==> src/rtl/l2_port_arbiter.sv <==
// rtl/l2_port_arbiter.sv - icache/dcache arbiter for the shared L2 request port
// Round-robin on ties, grant held until L2 fulfils, saturating perf counters.
module l2_port_arbiter #(
  parameter int XLEN  = 32,
  parameter int CNT_W = 16
) (
  input  logic             clk,
  input  logic             reset,
  input  logic [XLEN-1:0]  ic_req_address,
  input  logic             ic_req_valid,
  output logic [XLEN-1:0]  ic_fetched_word,
  output logic             ic_req_fulfilled,
  input  logic [XLEN-1:0]  dc_req_address,
  input  logic             dc_req_type,
  input  logic             dc_req_valid,
  input  logic [XLEN-1:0]  dc_word_to_store,
  output logic [XLEN-1:0]  dc_fetched_word,
  output logic             dc_req_fulfilled,
  output logic [XLEN-1:0]  l2_req_address,
  output logic             l2_req_type,
  output logic             l2_req_valid,
  output logic [XLEN-1:0]  l2_word_to_store,
  input  logic [XLEN-1:0]  l2_fetched_word,
  input  logic             l2_req_fulfilled,
  output logic [1:0]       grant_owner,
  output logic [CNT_W-1:0] ic_grant_count,
  output logic [CNT_W-1:0] dc_grant_count,
  output logic [CNT_W-1:0] contention_count
);

  localparam logic [1:0] IDLE  = 2'b00;
  localparam logic [1:0] OWN_I = 2'b01;
  localparam logic [1:0] OWN_D = 2'b10;

  localparam logic OP_LOAD = 1'b0;

  localparam logic [CNT_W-1:0] CNT_ONE = CNT_W'(1);
  localparam logic [CNT_W-1:0] CNT_MAX = '1;

  logic [1:0] state;
  logic [1:0] next_state;
  logic       last_dc;
  logic       next_last_dc;
  logic       take_ic;
  logic       take_dc;
  logic       contend;

  always_comb begin
    l2_req_address   = '0;
    l2_req_type      = OP_LOAD;
    l2_req_valid     = 1'b0;
    l2_word_to_store = '0;
    ic_fetched_word  = '0;
    ic_req_fulfilled = 1'b0;
    dc_fetched_word  = '0;
    dc_req_fulfilled = 1'b0;
    case (state)
      OWN_I: begin
        l2_req_address   = ic_req_address;
        l2_req_valid     = ic_req_valid;
        ic_fetched_word  = l2_fetched_word;
        ic_req_fulfilled = l2_req_fulfilled & ic_req_valid;
      end
      OWN_D: begin
        l2_req_address   = dc_req_address;
        l2_req_type      = dc_req_type;
        l2_req_valid     = dc_req_valid;
        l2_word_to_store = dc_word_to_store;
        dc_fetched_word  = l2_fetched_word;
        dc_req_fulfilled = l2_req_fulfilled & dc_req_valid;
      end
      default: ;
    endcase
  end

  assign grant_owner = state;

  // Completion hands the port straight to a waiting peer; otherwise fall back to IDLE.
  always_comb begin
    take_ic      = 1'b0;
    take_dc      = 1'b0;
    contend      = 1'b0;
    next_last_dc = last_dc;
    next_state   = state;
    case (state)
      IDLE: begin
        if (ic_req_valid && dc_req_valid) begin
          contend = 1'b1;
          if (last_dc) take_ic = 1'b1;
          else         take_dc = 1'b1;
        end else if (ic_req_valid) begin
          take_ic = 1'b1;
        end else if (dc_req_valid) begin
          take_dc = 1'b1;
        end
      end
      OWN_I: begin
        if (ic_req_fulfilled) begin
          next_last_dc = 1'b0;
          if (dc_req_valid) take_dc = 1'b1;
          else              next_state = IDLE;
        end else if (!ic_req_valid) begin
          next_state = IDLE;
        end
      end
      OWN_D: begin
        if (dc_req_fulfilled) begin
          next_last_dc = 1'b1;
          if (ic_req_valid) take_ic = 1'b1;
          else              next_state = IDLE;
        end else if (!dc_req_valid) begin
          next_state = IDLE;
        end
      end
      default: next_state = IDLE;
    endcase
    if (take_ic) next_state = OWN_I;
    if (take_dc) next_state = OWN_D;
  end

  always_ff @(posedge clk or negedge reset) begin
    if (!reset) begin
      state            <= IDLE;
      last_dc          <= 1'b0;
      ic_grant_count   <= '0;
      dc_grant_count   <= '0;
      contention_count <= '0;
    end else begin
      state   <= next_state;
      last_dc <= next_last_dc;
      if (take_ic && ic_grant_count != CNT_MAX)
        ic_grant_count <= ic_grant_count + CNT_ONE;
      if (take_dc && dc_grant_count != CNT_MAX)
        dc_grant_count <= dc_grant_count + CNT_ONE;
      if (contend && contention_count != CNT_MAX)
        contention_count <= contention_count + CNT_ONE;
    end
  end

endmodule

==> config.mk <==
export PLATFORM = asap7
export DESIGN_NAME = l2_port_arbiter
export DESIGN_NICKNAME = d
export VERILOG_FILES = /design/src/rtl/l2_port_arbiter.sv
export SDC_FILE = /design/constraint.sdc
export NUM_CORES = 1
export LEC_CHECK = 0
export BUFFER_PORTS_ARGS = -buffer_cell BUFx2_ASAP7_75t_R
export CORE_ASPECT_RATIO = 1.75
export CORE_MARGIN = 2.5
export CORE_UTILIZATION = 25
export CORNER = BC
export DETAILED_ROUTE_END_ITERATION = 10
export GPL_TIMING_DRIVEN = 1
export RECOVER_POWER = 25
export SYNTH_ARGS = -nofsm -noshare
export SYNTH_HDL_FRONTEND = slang
export SYNTH_SLANG_ARGS = --single-unit
==> constraint.sdc <==
# times in ps, capacitances in fF
create_clock -name clk -period 270 [get_ports clk]
set_clock_uncertainty 20 [all_clocks]
set_input_delay 40.5 -clock clk [delete_from_list [all_inputs] [get_ports clk]]
set_output_delay 40.5 -clock clk [all_outputs]
set_load 0.5 [all_outputs]
## Yosys cells after proc, flatten, opt, wreduce, memory -nomap -nowiden

Index checks and enable logic that the tools add are counted.

- Word-level logic and storage cells: 56
- Register bits: 51
- Input bits: 134

- Add/sub/neg operators: 3
- Multiplexer cells: 31
- Equal/unequal tests: 8
- Bitwise operators: 2
- Reduce and logical (&&, ||, !) cells: 7

Operators with widths:

| operator | count |
|---|---|
| two-way mux 32 bit | 3 |
| one-hot mux 32 bit (2 select lines) | 1 |
| adder 16 x 1 -> 16 bit, second input constant | 3 |
| inequality test 16 bit, second input constant | 3 |
| two-way mux 1 bit | 16 |
| two-way mux 2 bit | 6 |
| one-hot mux 1 bit (2 select lines) | 4 |
| one-hot mux 2 bit (3 select lines) | 1 |
| logical AND 1 bit | 4 |
| inequality test 2 bit, second input constant | 2 |
| inequality test 3 bit, second input constant | 1 |
| AND reduction 3 bit | 1 |
| AND 1 bit | 2 |
| == test 2 x 1 -> 1 bit, second input constant | 1 |
| == test 2 bit, second input constant | 1 |
| zero test 2 bit | 1 |
| nonzero test 2 bit | 1 |

## Depth between registers and ports, before layout

Gate-level depths: netlist of run 1.

- Word-level depth: 6
- Gate-level depth with buffers: 7
- Gate-level depth less buffers: 5

## Worst setup path after synthesis of run 1

No wires, ideal clock.

- Path kind: register to register
- Start point: register contention_count[4]
- End point: register contention_count[13]
- Arrival time: 199.0 ps
- Data required time: 234.8 ps
- Cell stages (with the launch flop): 6
- Clock period less this slack: 234.2 ps
- Setup slack: 35.8 ps
- Cell sequence: DFFASRHQNx1 -> OR5x1 -> OR4x2 -> OR3x2 -> OR4x1 -> XNOR2x1

- Word-level cells in the longest chain between the ends: 2
- Elaborated cells between the ends (all ways): 3
- Classes of those cells: 1 x add/sub; 1 x eq/ne; 1 x reduce/logical

Ends and longest elaborated chain:

| element | line | text |
|---|---|---|
| from (decl) | 28 | `output logic [CNT_W-1:0] contention_count` |
| from (signal assigned) | 136 | `contention_count <= contention_count + CNT_ONE;` |
| branches (longest 2 deep; another with adder 16 x 1 -> 16 bit) | - |  |

Several ways; the timed one is not identified.
A chain may end at the register's enable or synchronous reset.

## Worst setup path after layout of run 1

- Start point: register state[0], in the netlist grant_owner[0]
- End point: output l2_word_to_store[17]

- Word-level cells in the longest chain between the ends: 2

Ends and longest elaborated chain:

| element | line | text |
|---|---|---|
| from (decl) | 40 | `logic [1:0] state;` |
| from (signal assigned) | 129 | `state <= next_state;` |
| == test 2 bit | 57 | `case (state)` |
| two-way mux 32 bit | 57 |  |
| to (decl) | 22 | `output logic [XLEN-1:0] l2_word_to_store,` |

No other way between the ends.

==> results_dict.tcl, run 1 <==
set metrics [dict create \
    outcome "finished, violations left" \
    violations "setup timing" \
    port_buffers 315 \
    dieArea_um2 390 \
    whs_ps 1.96 \
    path_max_fanout 65 \
    setup.worst_path.start "grant_owner[0]$_DFFE_PN0P_" \
    hold_viol_final 0 \
    drcViolationCount 0 \
    clk_path_buf_depth 2 \
    fin_area_um2 83.2 \
    cts_tree "done" \
    post-synth-top-count-cell "AND3x1" \
    drt_first_iter_violations 190 \
    final_max_slew_viol_count 0 \
    dp_hpwl_mm 2.03 \
    worstSetupEndpointType "primary output" \
    grt_pass1_vias 5126 \
    synth-seq-cells 51 \
    synth-main-ff-cell "DFFASRHQNx1" \
    r2r_end "dc_grant_count[2]$_DFFE_PN0P_" \
    seq_area_frac_synth 0.362 \
    rsz0062_at_grt "yes" \
    synth.distinct_cells 29 \
    ys.warnings.count 1 \
    p_leak_nw 47.2 \
    crit_required_ps 210 \
    ys_top_cells_by_area "DFFASRHQNx1 36%, AND3x1 18%, XNOR2x2 8.7%" \
    vdd_ir_drop_max_uv 6170 \
    crit_arrival_ps 210 \
    post_drt_wl_per_cell_um 2.61 \
    async_flop_share 1.00 \
    worstMarginPinSlew_ps 110 \
    root_buffer "BUFx4" \
    core_um2 207 \
    nNetsFinal 911 \
    fin_crit_ps 270 \
    setup_violations 1 \
    grtUsageTotal 0.0690 \
    multi_input_area_um2 29.7 \
    synth_xor_area_frac 0.0970 \
    via_count 5583 \
    synthAdderAreaFrac 0 \
    clkTransAtPathRegs_ps 21 \
    clk_latency_ps 45 \
    area_growth_syn_to_layout_pct 55.8 \
    criticalPathCategory "reg -> out" \
    powerDensity_nw_per_um2 18300 \
    endpoint "l2_word_to_store[17]" \
    drive_gt1_frac 0.512 \
    start_util 0.258 \
    fmax_mhz 3700 \
    synth-compound-area-share 0.134 \
    r2r-start "dc_grant_count[3]$_DFFE_PN0P_" \
    wirelength_mm 2.39 \
    grt_max_degree 66 \
    clock_sinks 51 \
    die_w_um 16.0 \
    die_h_um 24.3 \
    startpoint_type "flip-flop" \
    place_ws_ps 24.3 \
    synth-simple-area-share 0.319 \
    placedInstanceArea_um2 81.7 \
    n_antenna_cell 0 \
    nFillCells 1034 \
    seq_area_um2 19.3 \
    setup_tns_ps -0.151 \
    ant_nets 0 \
    cts.htree.levels 2 \
    grt_overflow_total 0 \
    reg2reg_slack_ps 29 \
    netlist.area_leader.share 0.362 \
    synth_comb_area_leader "simple AND/OR/NAND/NOR gates" \
    firstDrtPassIters 3 \
    reg2regPathDepth 5 \
    yosys.area.top_type "DFFASRHQNx1" \
    cts_made_buffers 5 \
    vias_per_cell 6.09 \
    slew_headroom 0.657 \
    place_congestion 0.541 \
    syn_avg_cell_area_um2 0.130 \
    synth_common_cells "108 x AND3x1, 56 x INVx1, 51 x DFFASRHQNx1" \
    min_path_type "in -> async" \
    syn_area_um2 53.4 \
    grt_pass1_wl_mm 3.36 \
    maxCapViolations 0 \
    min_period_over_period 1.00 \
    fin_ws_ps -0.151 \
    ioPinCount 316 \
    num_rows 70 \
    netlist_instances 412 \
]
what timing repair did:
item                                   CTS  global route
resized for setup                        4             2
hold buffers                             4             0
endpoints found under the hold margin   31             0
setup endpoints to repair               99            68
setup buffers                            2             0
cloned                                   0             2
worst max-delay path: stages, from the launching register on:
cell	delay, ps
DFFASRHQNx1	56
BUFx5	41
AND3x1	30
BUFx2	14
where the power goes:
| part | switching (W) | leakage (nW) | internal, W | total [W] |
|---|---|---|---|---|
| combinational | 0.000435 | 40.7 | 0.000506 | 0.000940 |
| clock | 0.0000917 | 0.473 | 0.0000516 | 0.000143 |
| sequential | 0.0000791 | 5.99 | 0.000359 | 0.000438 |
cells in the final DEF (no fill, tap or decap), drive strengths merged, types with 5 or more instances in the layout:
cell	n
AOI21	5
NOR2	11
DFFASRHQN	51
OR3	15
AO22	33
AND4	5
OR5	6
OR4	17
AND2	14
INV	58
AND3	108
AO21	5
XNOR2	32
BUF	341
TIEHI	51
OAI21	9
metrics by stage:
step                total power [W]  utilization  instances
global placement            0.00138        0.394        902
global route                0.00160        0.401        917
floorplan                  0.000999            -        462
CTS                         0.00153        0.400        915
finish                      0.00152        0.401        917
detailed placement          0.00138        0.394        902
registers in the layout, summed over array words and instances (netlist names):
register / flops
last_dc: 1
dc_grant_count: 16
contention_count: 16
ic_grant_count: 16
grant_owner: 2
metal layers:
metal | global-route usage | vias to the layer above | routed length [um]
M7 | 0 | - | 0
M6 | 0 | 0 | 0
M5 | 0.0270 | 0 | 139
M4 | 0.0730 | 85 | 496
M3 | 0.112 | 447 | 900
M2 | 0.133 | 2944 | 857
M1 | - | 2107 | -
cells by family after synthesis:
family / after synthesis
DFF: 51
other: 1
xor gates and xnor gates: 32
and+or+nand+nor: 184
buffers and inverters: 86
AOI/OAI and AO/OA: 58
area by class of cell:
cell class / count / share of cell area
Clock inverter: 1 / 0.000877
Timing Repair Buffer: 335 / 0.297
Tie cell: 51 / 0.0268
Sequential cell: 51 / 0.232
Clock buffer: 6 / 0.00701
Tap cell: 140 / 0.0491
Multi-Input combinational cell: 276 / 0.357
Inverter: 57 / 0.0302
worst min-delay path by stage:
stage,from,to,slack (ps)
after floorplan,reset,contention_count[0]$_DFFE_PN0P_,4
after global placement,ic_grant_count[15]$_DFFE_PN0P_,ic_grant_count[15]$_DFFE_PN0P_,20
after detailed placement,ic_grant_count[15]$_DFFE_PN0P_,ic_grant_count[15]$_DFFE_PN0P_,20
after CTS,ic_req_valid,grant_owner[0]$_DFFE_PN0P_,2
after global routing,ic_req_valid,grant_owner[0]$_DFFE_PN0P_,3
final,reset,ic_grant_count[2]$_DFFE_PN0P_,2
Note: power is estimated with default switching activity, not from simulation.
==> inputs of run 2 (changes only) <==
--- a/config.mk
+++ b/config.mk
@@ -8,10 +8,11 @@
 export BUFFER_PORTS_ARGS = -buffer_cell BUFx2_ASAP7_75t_R
 export CORE_ASPECT_RATIO = 1.75
 export CORE_MARGIN = 2.5
-export CORE_UTILIZATION = 25
+export CORE_UTILIZATION = 43
 export CORNER = BC
 export DETAILED_ROUTE_END_ITERATION = 10
 export GPL_TIMING_DRIVEN = 1
+export PLACE_DENSITY = 0.83
 export RECOVER_POWER = 25
 export SYNTH_ARGS = -nofsm -noshare
 export SYNTH_HDL_FRONTEND = slang
==> run 2 against run 1 <==
  * The flow now finishes without violations
  * Sequential share of layout area up 0.39 points
  * Total power rose by 2.8%
  * Die area decreased by 32%
  * Critical path depth rose by 1
  * Core utilization increased by 28 points
  * Register-to-register slack is essentially flat
  * Critical endpoint is now l2_word_to_store[2]
==> results_dict.tcl, run 2 (synthesis results as in run 1) <==
set metrics [dict create \
    holdPathEnd "grant_owner[1]$_DFFE_PN0P_" \
    drive_gt1_frac 0.507 \
    path_max_fanout 66 \
    fmax_mhz 3770 \
    ant_nets 0 \
    die_h_um 19.7 \
    setup_tns_ps 0 \
    p_leak_nw 46.9 \
    layout.cells.non_filler 875 \
    post_drt_wl_per_cell_um 2.81 \
    place_congestion 0.543 \
    die_w_um 13.4 \
    clk_latency_ps 45 \
    worstMarginPinSlew_ps 178 \
    layout_common_cells "317 x BUFx2, 108 x AND3x1, 56 x INVx1, 51 x DFFASRHQNx1, 51 x TIEHIx1" \
    grtUsageTotal 0.104 \
    dp_hpwl_mm 2.16 \
    grt_overflow_total 0 \
    min_from "l2_req_fulfilled" \
    core_um2 120 \
    setup_violations 0 \
    criticalPathCategory "reg -> out" \
    clkTransAtPathRegs_ps 22 \
    wirelength_mm 2.46 \
    num_rows 53 \
    port_buffers 315 \
    slew_headroom 0.444 \
    clk_path_buf_depth 2 \
    cts_made_buffers 5 \
    top_regs "contention_count: 16 flops, dc_grant_count: 16 flops, ic_grant_count: 16 flops" \
    area_growth_syn_to_layout_pct 53.3 \
    r2r-start "contention_count[2]$_DFFE_PN0P_" \
    vias_per_cell 6.43 \
    min_period_over_period 0.983 \
    grt_max_degree 67 \
    final_common_cell "BUFx2" \
    cts.htree.levels 2 \
    root_buffer "BUFx4" \
    hold_path_depth 3 \
    dp_cells 862 \
    firstDrtPassIters 4 \
    n_antenna_cell 0 \
    fin_crit_ps 265 \
    rsz0062_at_grt "no" \
    dieArea_um2 265 \
    worstSetupEndpointType "primary output" \
    grt_pass1_wl_mm 3.38 \
    final_max_slew_viol_count 0 \
    ioPinCount 316 \
    powerDensity_nw_per_um2 19100 \
    drcViolationCount 0 \
    grt_pass1_vias 5119 \
    drt_first_iter_violations 144 \
    startpoint_type "flip-flop" \
    maxCapViolations 0 \
    cts_tree "done" \
    hold_viol_final 0 \
    outcome "finished clean" \
    whs_ps 2.80 \
    crit_required_ps 210 \
    via_count 5624 \
    min_path_type "in -> reg" \
    start_util 0.446 \
    nNetsFinal 902 \
    vdd_ir_drop_max_uv 5300 \
    r2r_end "contention_count[13]$_DFFE_PN0P_" \
    reg2regPathDepth 5 \
    clock_sinks 51 \
    crit_arrival_ps 205 \
    reg2reg_slack_ps 28 \
]
run 2: final cells by class:
cell class	instances	area, um^2
clock buffers	7	0.919
fillers	697	38.0
tie cells	51	2.23
inverters	57	2.51
repair buffers	328	24.2
clock inverters	1	0.0729
well taps	106	3.09
flip-flops and latches	51	19.3
multi-input cells	274	29.4
run 2: how the worst max path moves through the flow:
stage,from,endpoint,cells past startpoint
floorplan,contention_count[4]$_DFFE_PN0P_,contention_count[13]$_DFFE_PN0P_,5
global placement,contention_count[2]$_DFFE_PN0P_,contention_count[2]$_DFFE_PN0P_,5
detailed placement,contention_count[2]$_DFFE_PN0P_,contention_count[2]$_DFFE_PN0P_,5
CTS,grant_owner[1]$_DFFE_PN0P_,l2_req_address[22],4
global route,grant_owner[0]$_DFFE_PN0P_,l2_word_to_store[6],4
finish,grant_owner[0]$_DFFE_PN0P_,l2_word_to_store[2],4
run 2: worst max-delay path: stages (launching register included):
cell	delay [ps]
DFFASRHQNx1	45
BUFx6f	16
BUFx4f	42
AND3x1	30
BUFx2	15
run 2: layer usage:
metal  GRT usage  wire length, um  up-vias
M1             -                -     2089
M2         0.174              673     2855
M3         0.193             1040      565
M4         0.108              561      115
M5        0.0413              187        0
M6             0                0        0
M7             0                0        -
run 2: power by group:
group | switching, W | internal (W) | total [W] | leakage [nW]
clock network | 0.0000916 | 0.0000882 | 0.000180 | 0.810
registers | 0.0000792 | 0.000359 | 0.000438 | 5.99
logic | 0.000446 | 0.000500 | 0.000946 | 40.1
run 2: per-stage QoR:
step | utilization | total power (W) | cell area [um^2] | worst slack [ps]
2_1_floorplan | - | 0.000999 | 55.5 | 35.8
3_3_place_gp | 0.670 | 0.00137 | 80.2 | 36.5
3_5_place_dp | 0.670 | 0.00138 | 80.2 | 32.5
4_1_cts | 0.681 | 0.00157 | 81.5 | 0.440
5_1_grt | 0.683 | 0.00163 | 81.8 | 0.380
6_report | 0.683 | 0.00156 | 81.8 | 4.61
run 2: repair_timing:
item,4_1_cts,5_1_grt
gates resized for setup,2,2
endpoints found under the setup margin,66,76
endpoints found under the hold margin,2,0
hold buffers,2,0
pin swaps,0,0
setup buffers,1,2
==> inputs of run 3 (changes only) <==
--- a/config.mk
+++ b/config.mk
@@ -5,14 +5,15 @@
 export SDC_FILE = /design/constraint.sdc
 export NUM_CORES = 1
 export LEC_CHECK = 0
+export ABC_AREA = 1
 export BUFFER_PORTS_ARGS = -buffer_cell BUFx2_ASAP7_75t_R
 export CORE_ASPECT_RATIO = 1.75
 export CORE_MARGIN = 2.5
-export CORE_UTILIZATION = 43
+export CORE_UTILIZATION = 44
 export CORNER = BC
 export DETAILED_ROUTE_END_ITERATION = 10
 export GPL_TIMING_DRIVEN = 1
-export PLACE_DENSITY = 0.83
+export PLACE_DENSITY = 0.81
 export RECOVER_POWER = 25
 export SYNTH_ARGS = -nofsm -noshare
 export SYNTH_HDL_FRONTEND = slang
==> run 3 against run 2 <==
  * Non-clock buffer count rose by 6
  * Synthesized area is 19% higher
  * Total power grew 21%
  * Die area is 11% higher
  * Clock power shrank 3%
  * Via count rose by 6.6%
  * Setup slack improved by 2.5 ps
  * Count of clock-buffer cells in the layout fell by 1
  * Final cell count grew 13%
  * Register-to-register slack worse by 19 ps
  * Synthesized cell count up 25%
  * Critical endpoint is now l2_req_address[30]
==> results_dict.tcl, run 3 <==
set metrics [dict create \
    outcome "finished clean" \
    hold_viol_final 0 \
    synth.distinct_cells 28 \
    post_drt_wl_per_cell_um 2.45 \
    min_path_type "in -> reg" \
    layout_common_cells "317 x BUFx2, 107 x AND3x1, 70 x INVx1, 56 x NAND2x1" \
    clk_latency_ps 46 \
    cts_made_buffers 5 \
    holdPathEnd "grant_owner[0]$_DFFE_PN0P_" \
    syn_avg_cell_area_um2 0.123 \
    final_max_slew_viol_count 0 \
    worstSetupEndpointType "primary output" \
    setup_violations 0 \
    worstMarginPinSlew_ps 192 \
    synth-seq-cells 51 \
    start_util 0.451 \
    synth_common_cells "107 x AND3x1, 70 x INVx1, 56 x NAND2x1" \
    seq_area_um2 19.3 \
    grt_pass1_wl_mm 3.43 \
    clk_path_buf_depth 2 \
    grt_overflow_total 0 \
    dieArea_um2 295 \
    maxCapViolations 0 \
    async_flop_share 1.00 \
    ant_nets 0 \
    cts.htree.levels 2 \
    startpoint_type "flip-flop" \
    die_w_um 14.1 \
    num_rows 58 \
    syn_area_um2 63.7 \
    vias_per_cell 6.05 \
    powerDensity_nw_per_um2 20500 \
    drt_first_iter_violations 123 \
    p_leak_nw 53.0 \
    slew_headroom 0.400 \
    path_max_fanout 32 \
    nFillCells 835 \
    min_period_over_period 0.974 \
    crit_arrival_ps 202 \
    grt_max_degree 67 \
    final_common_cell "BUFx2" \
    vdd_ir_drop_max_uv 5940 \
    fin_crit_ps 263 \
    rsz0062_at_grt "no" \
    top_regs "contention_count: 16 flops, dc_grant_count: 16 flops, ic_grant_count: 16 flops" \
    netlist_instances 516 \
    core_um2 141 \
    crit_required_ps 210 \
    grtUsageTotal 0.0933 \
    post-synth-top-count-cell "AND3x1" \
    criticalPathCategory "reg -> out" \
    cts_tree "done" \
    hold_path_depth 4 \
    n_antenna_cell 0 \
    via_count 5997 \
    r2r_end "ic_grant_count[2]$_DFFE_PN0P_" \
    ys_top_cells_by_area "DFFASRHQNx1 30%, AND3x1 15%, NAND2x1 7.7%" \
    min_from "ic_req_valid" \
    clock_sinks 51 \
    reg2regPathDepth 8 \
    yosys.area.top_type "DFFASRHQNx1" \
    fmax_mhz 3800 \
    ioPinCount 316 \
    drcViolationCount 0 \
    drive_gt1_frac 0.457 \
    port_buffers 315 \
    power_w 0.00189 \
    seq_area_frac_synth 0.304 \
    ys.warnings.count 1 \
    synth-main-ff-cell "DFFASRHQNx1" \
    area_growth_syn_to_layout_pct 44.7 \
    r2r-start "grant_owner[1]$_DFFE_PN0P_" \
    setup_tns_ps 0 \
    place_congestion 0.568 \
    netlist.area_leader.share 0.304 \
    final_core_util 0.653 \
    reg2reg_slack_ps 10 \
    dp_hpwl_mm 2.12 \
    firstDrtPassIters 3 \
    multi_input_area_um2 37.9 \
    nNetsFinal 1008 \
    die_h_um 20.9 \
    clkTransAtPathRegs_ps 22 \
    grt_pass1_vias 5587 \
    wirelength_mm 2.43 \
    root_buffer "BUFx4" \
]
[run 3: cell types whose count changed after synthesis, moves of 18 or more]
cell and change:
NAND2x1 +54, NOR2x1 +31, XNOR2x2 -28, XOR2x2 +22, AOI21x1 +18
[run 3: report_power, final]
part	total [W]	switching, W	internal (W)
Clock	0.000174	0.0000993	0.0000749
Combinational	0.00128	0.000657	0.000618
Sequential	0.000438	0.0000956	0.000342
Total	0.00189	0.000852	0.00103
[run 3: cells by family (layout without fill, tap and decap cells)]
group / after synthesis / count (layout) / synth area share
and+or+nand+nor: 253 / 253 / 0.383
buffers and inverters: 107 / 416 / 0.101
AOI/OAI and AO/OA: 80 / 80 / 0.151
DFF: 51 / 51 / 0.304
xor gates and xnor gates: 24 / 24 / 0.0607
other: 1 / 51 / 0.000687
[run 3: worst max-delay path, cell delays in order (launching register included)]
cell,delay [ps]
DFFASRHQNx1,59
BUFx3,24
NOR2x2,12
BUFx6f,18
AO22x1,23
BUFx2,14
[run 3: final cells by class]
type                            count  share of cell area
Tap cell                          116              0.0367
Timing Repair inverter              1            0.000949
Sequential cell                    51               0.210
Timing Repair Buffer              334               0.271
Clock inverter                      2             0.00190
Multi-Input combinational cell    357               0.411
Clock buffer                        6             0.00807
Tie cell                           51              0.0242
Inverter                           73              0.0362
[run 3: timing repair]
item,4_1_cts,5_1_grt
gates resized for setup,8,3
setup buffers,2,5
hold buffers,1,1
endpoints found under the setup margin,98,91
hold endpoints to repair,3,1
gates cloned,1,0
[run 3: how the worst max path moves through the flow]
stage / from / endpoint / slack (ps) / depth (start not counted)
2_1_floorplan: dc_grant_count[0]$_DFFE_PN0P_ / dc_grant_count[5]$_DFFE_PN0P_ / 50 / 9
3_3_place_gp: grant_owner[1]$_DFFE_PN0P_ / dc_grant_count[7]$_DFFE_PN0P_ / 9 / 9
3_5_place_dp: grant_owner[1]$_DFFE_PN0P_ / dc_grant_count[7]$_DFFE_PN0P_ / 8 / 9
4_1_cts: grant_owner[1]$_DFFE_PN0P_ / l2_req_address[0] / 2 / 5
5_1_grt: grant_owner[1]$_DFFE_PN0P_ / l2_req_address[25] / 0.9 / 5
6_report: grant_owner[1]$_DFFE_PN0P_ / l2_req_address[30] / 7 / 5
[run 3: layer usage]
layer | GRT usage | wire length (um)
M2 | 0.158 | 685
M3 | 0.175 | 1040
M4 | 0.0764 | 465
M5 | 0.0536 | 238
M6 | 0 | 0
M7 | 0 | 0
[run 3: per-stage QoR]
step / setup WS, ps / hold WS [ps] / area (um^2) / instances
finish: 7.10 / 4.48 / 92.2 / 991
global route: 0.896 / 2.74 / 92.2 / 991
CTS: 2.32 / 2.24 / 91.6 / 985
detailed placement: 8.30 / 17.9 / 90.1 / 973
global placement: 9.30 / 16.8 / 90.1 / 973
floorplan: 50.2 / 3.60 / 65.9 / 566
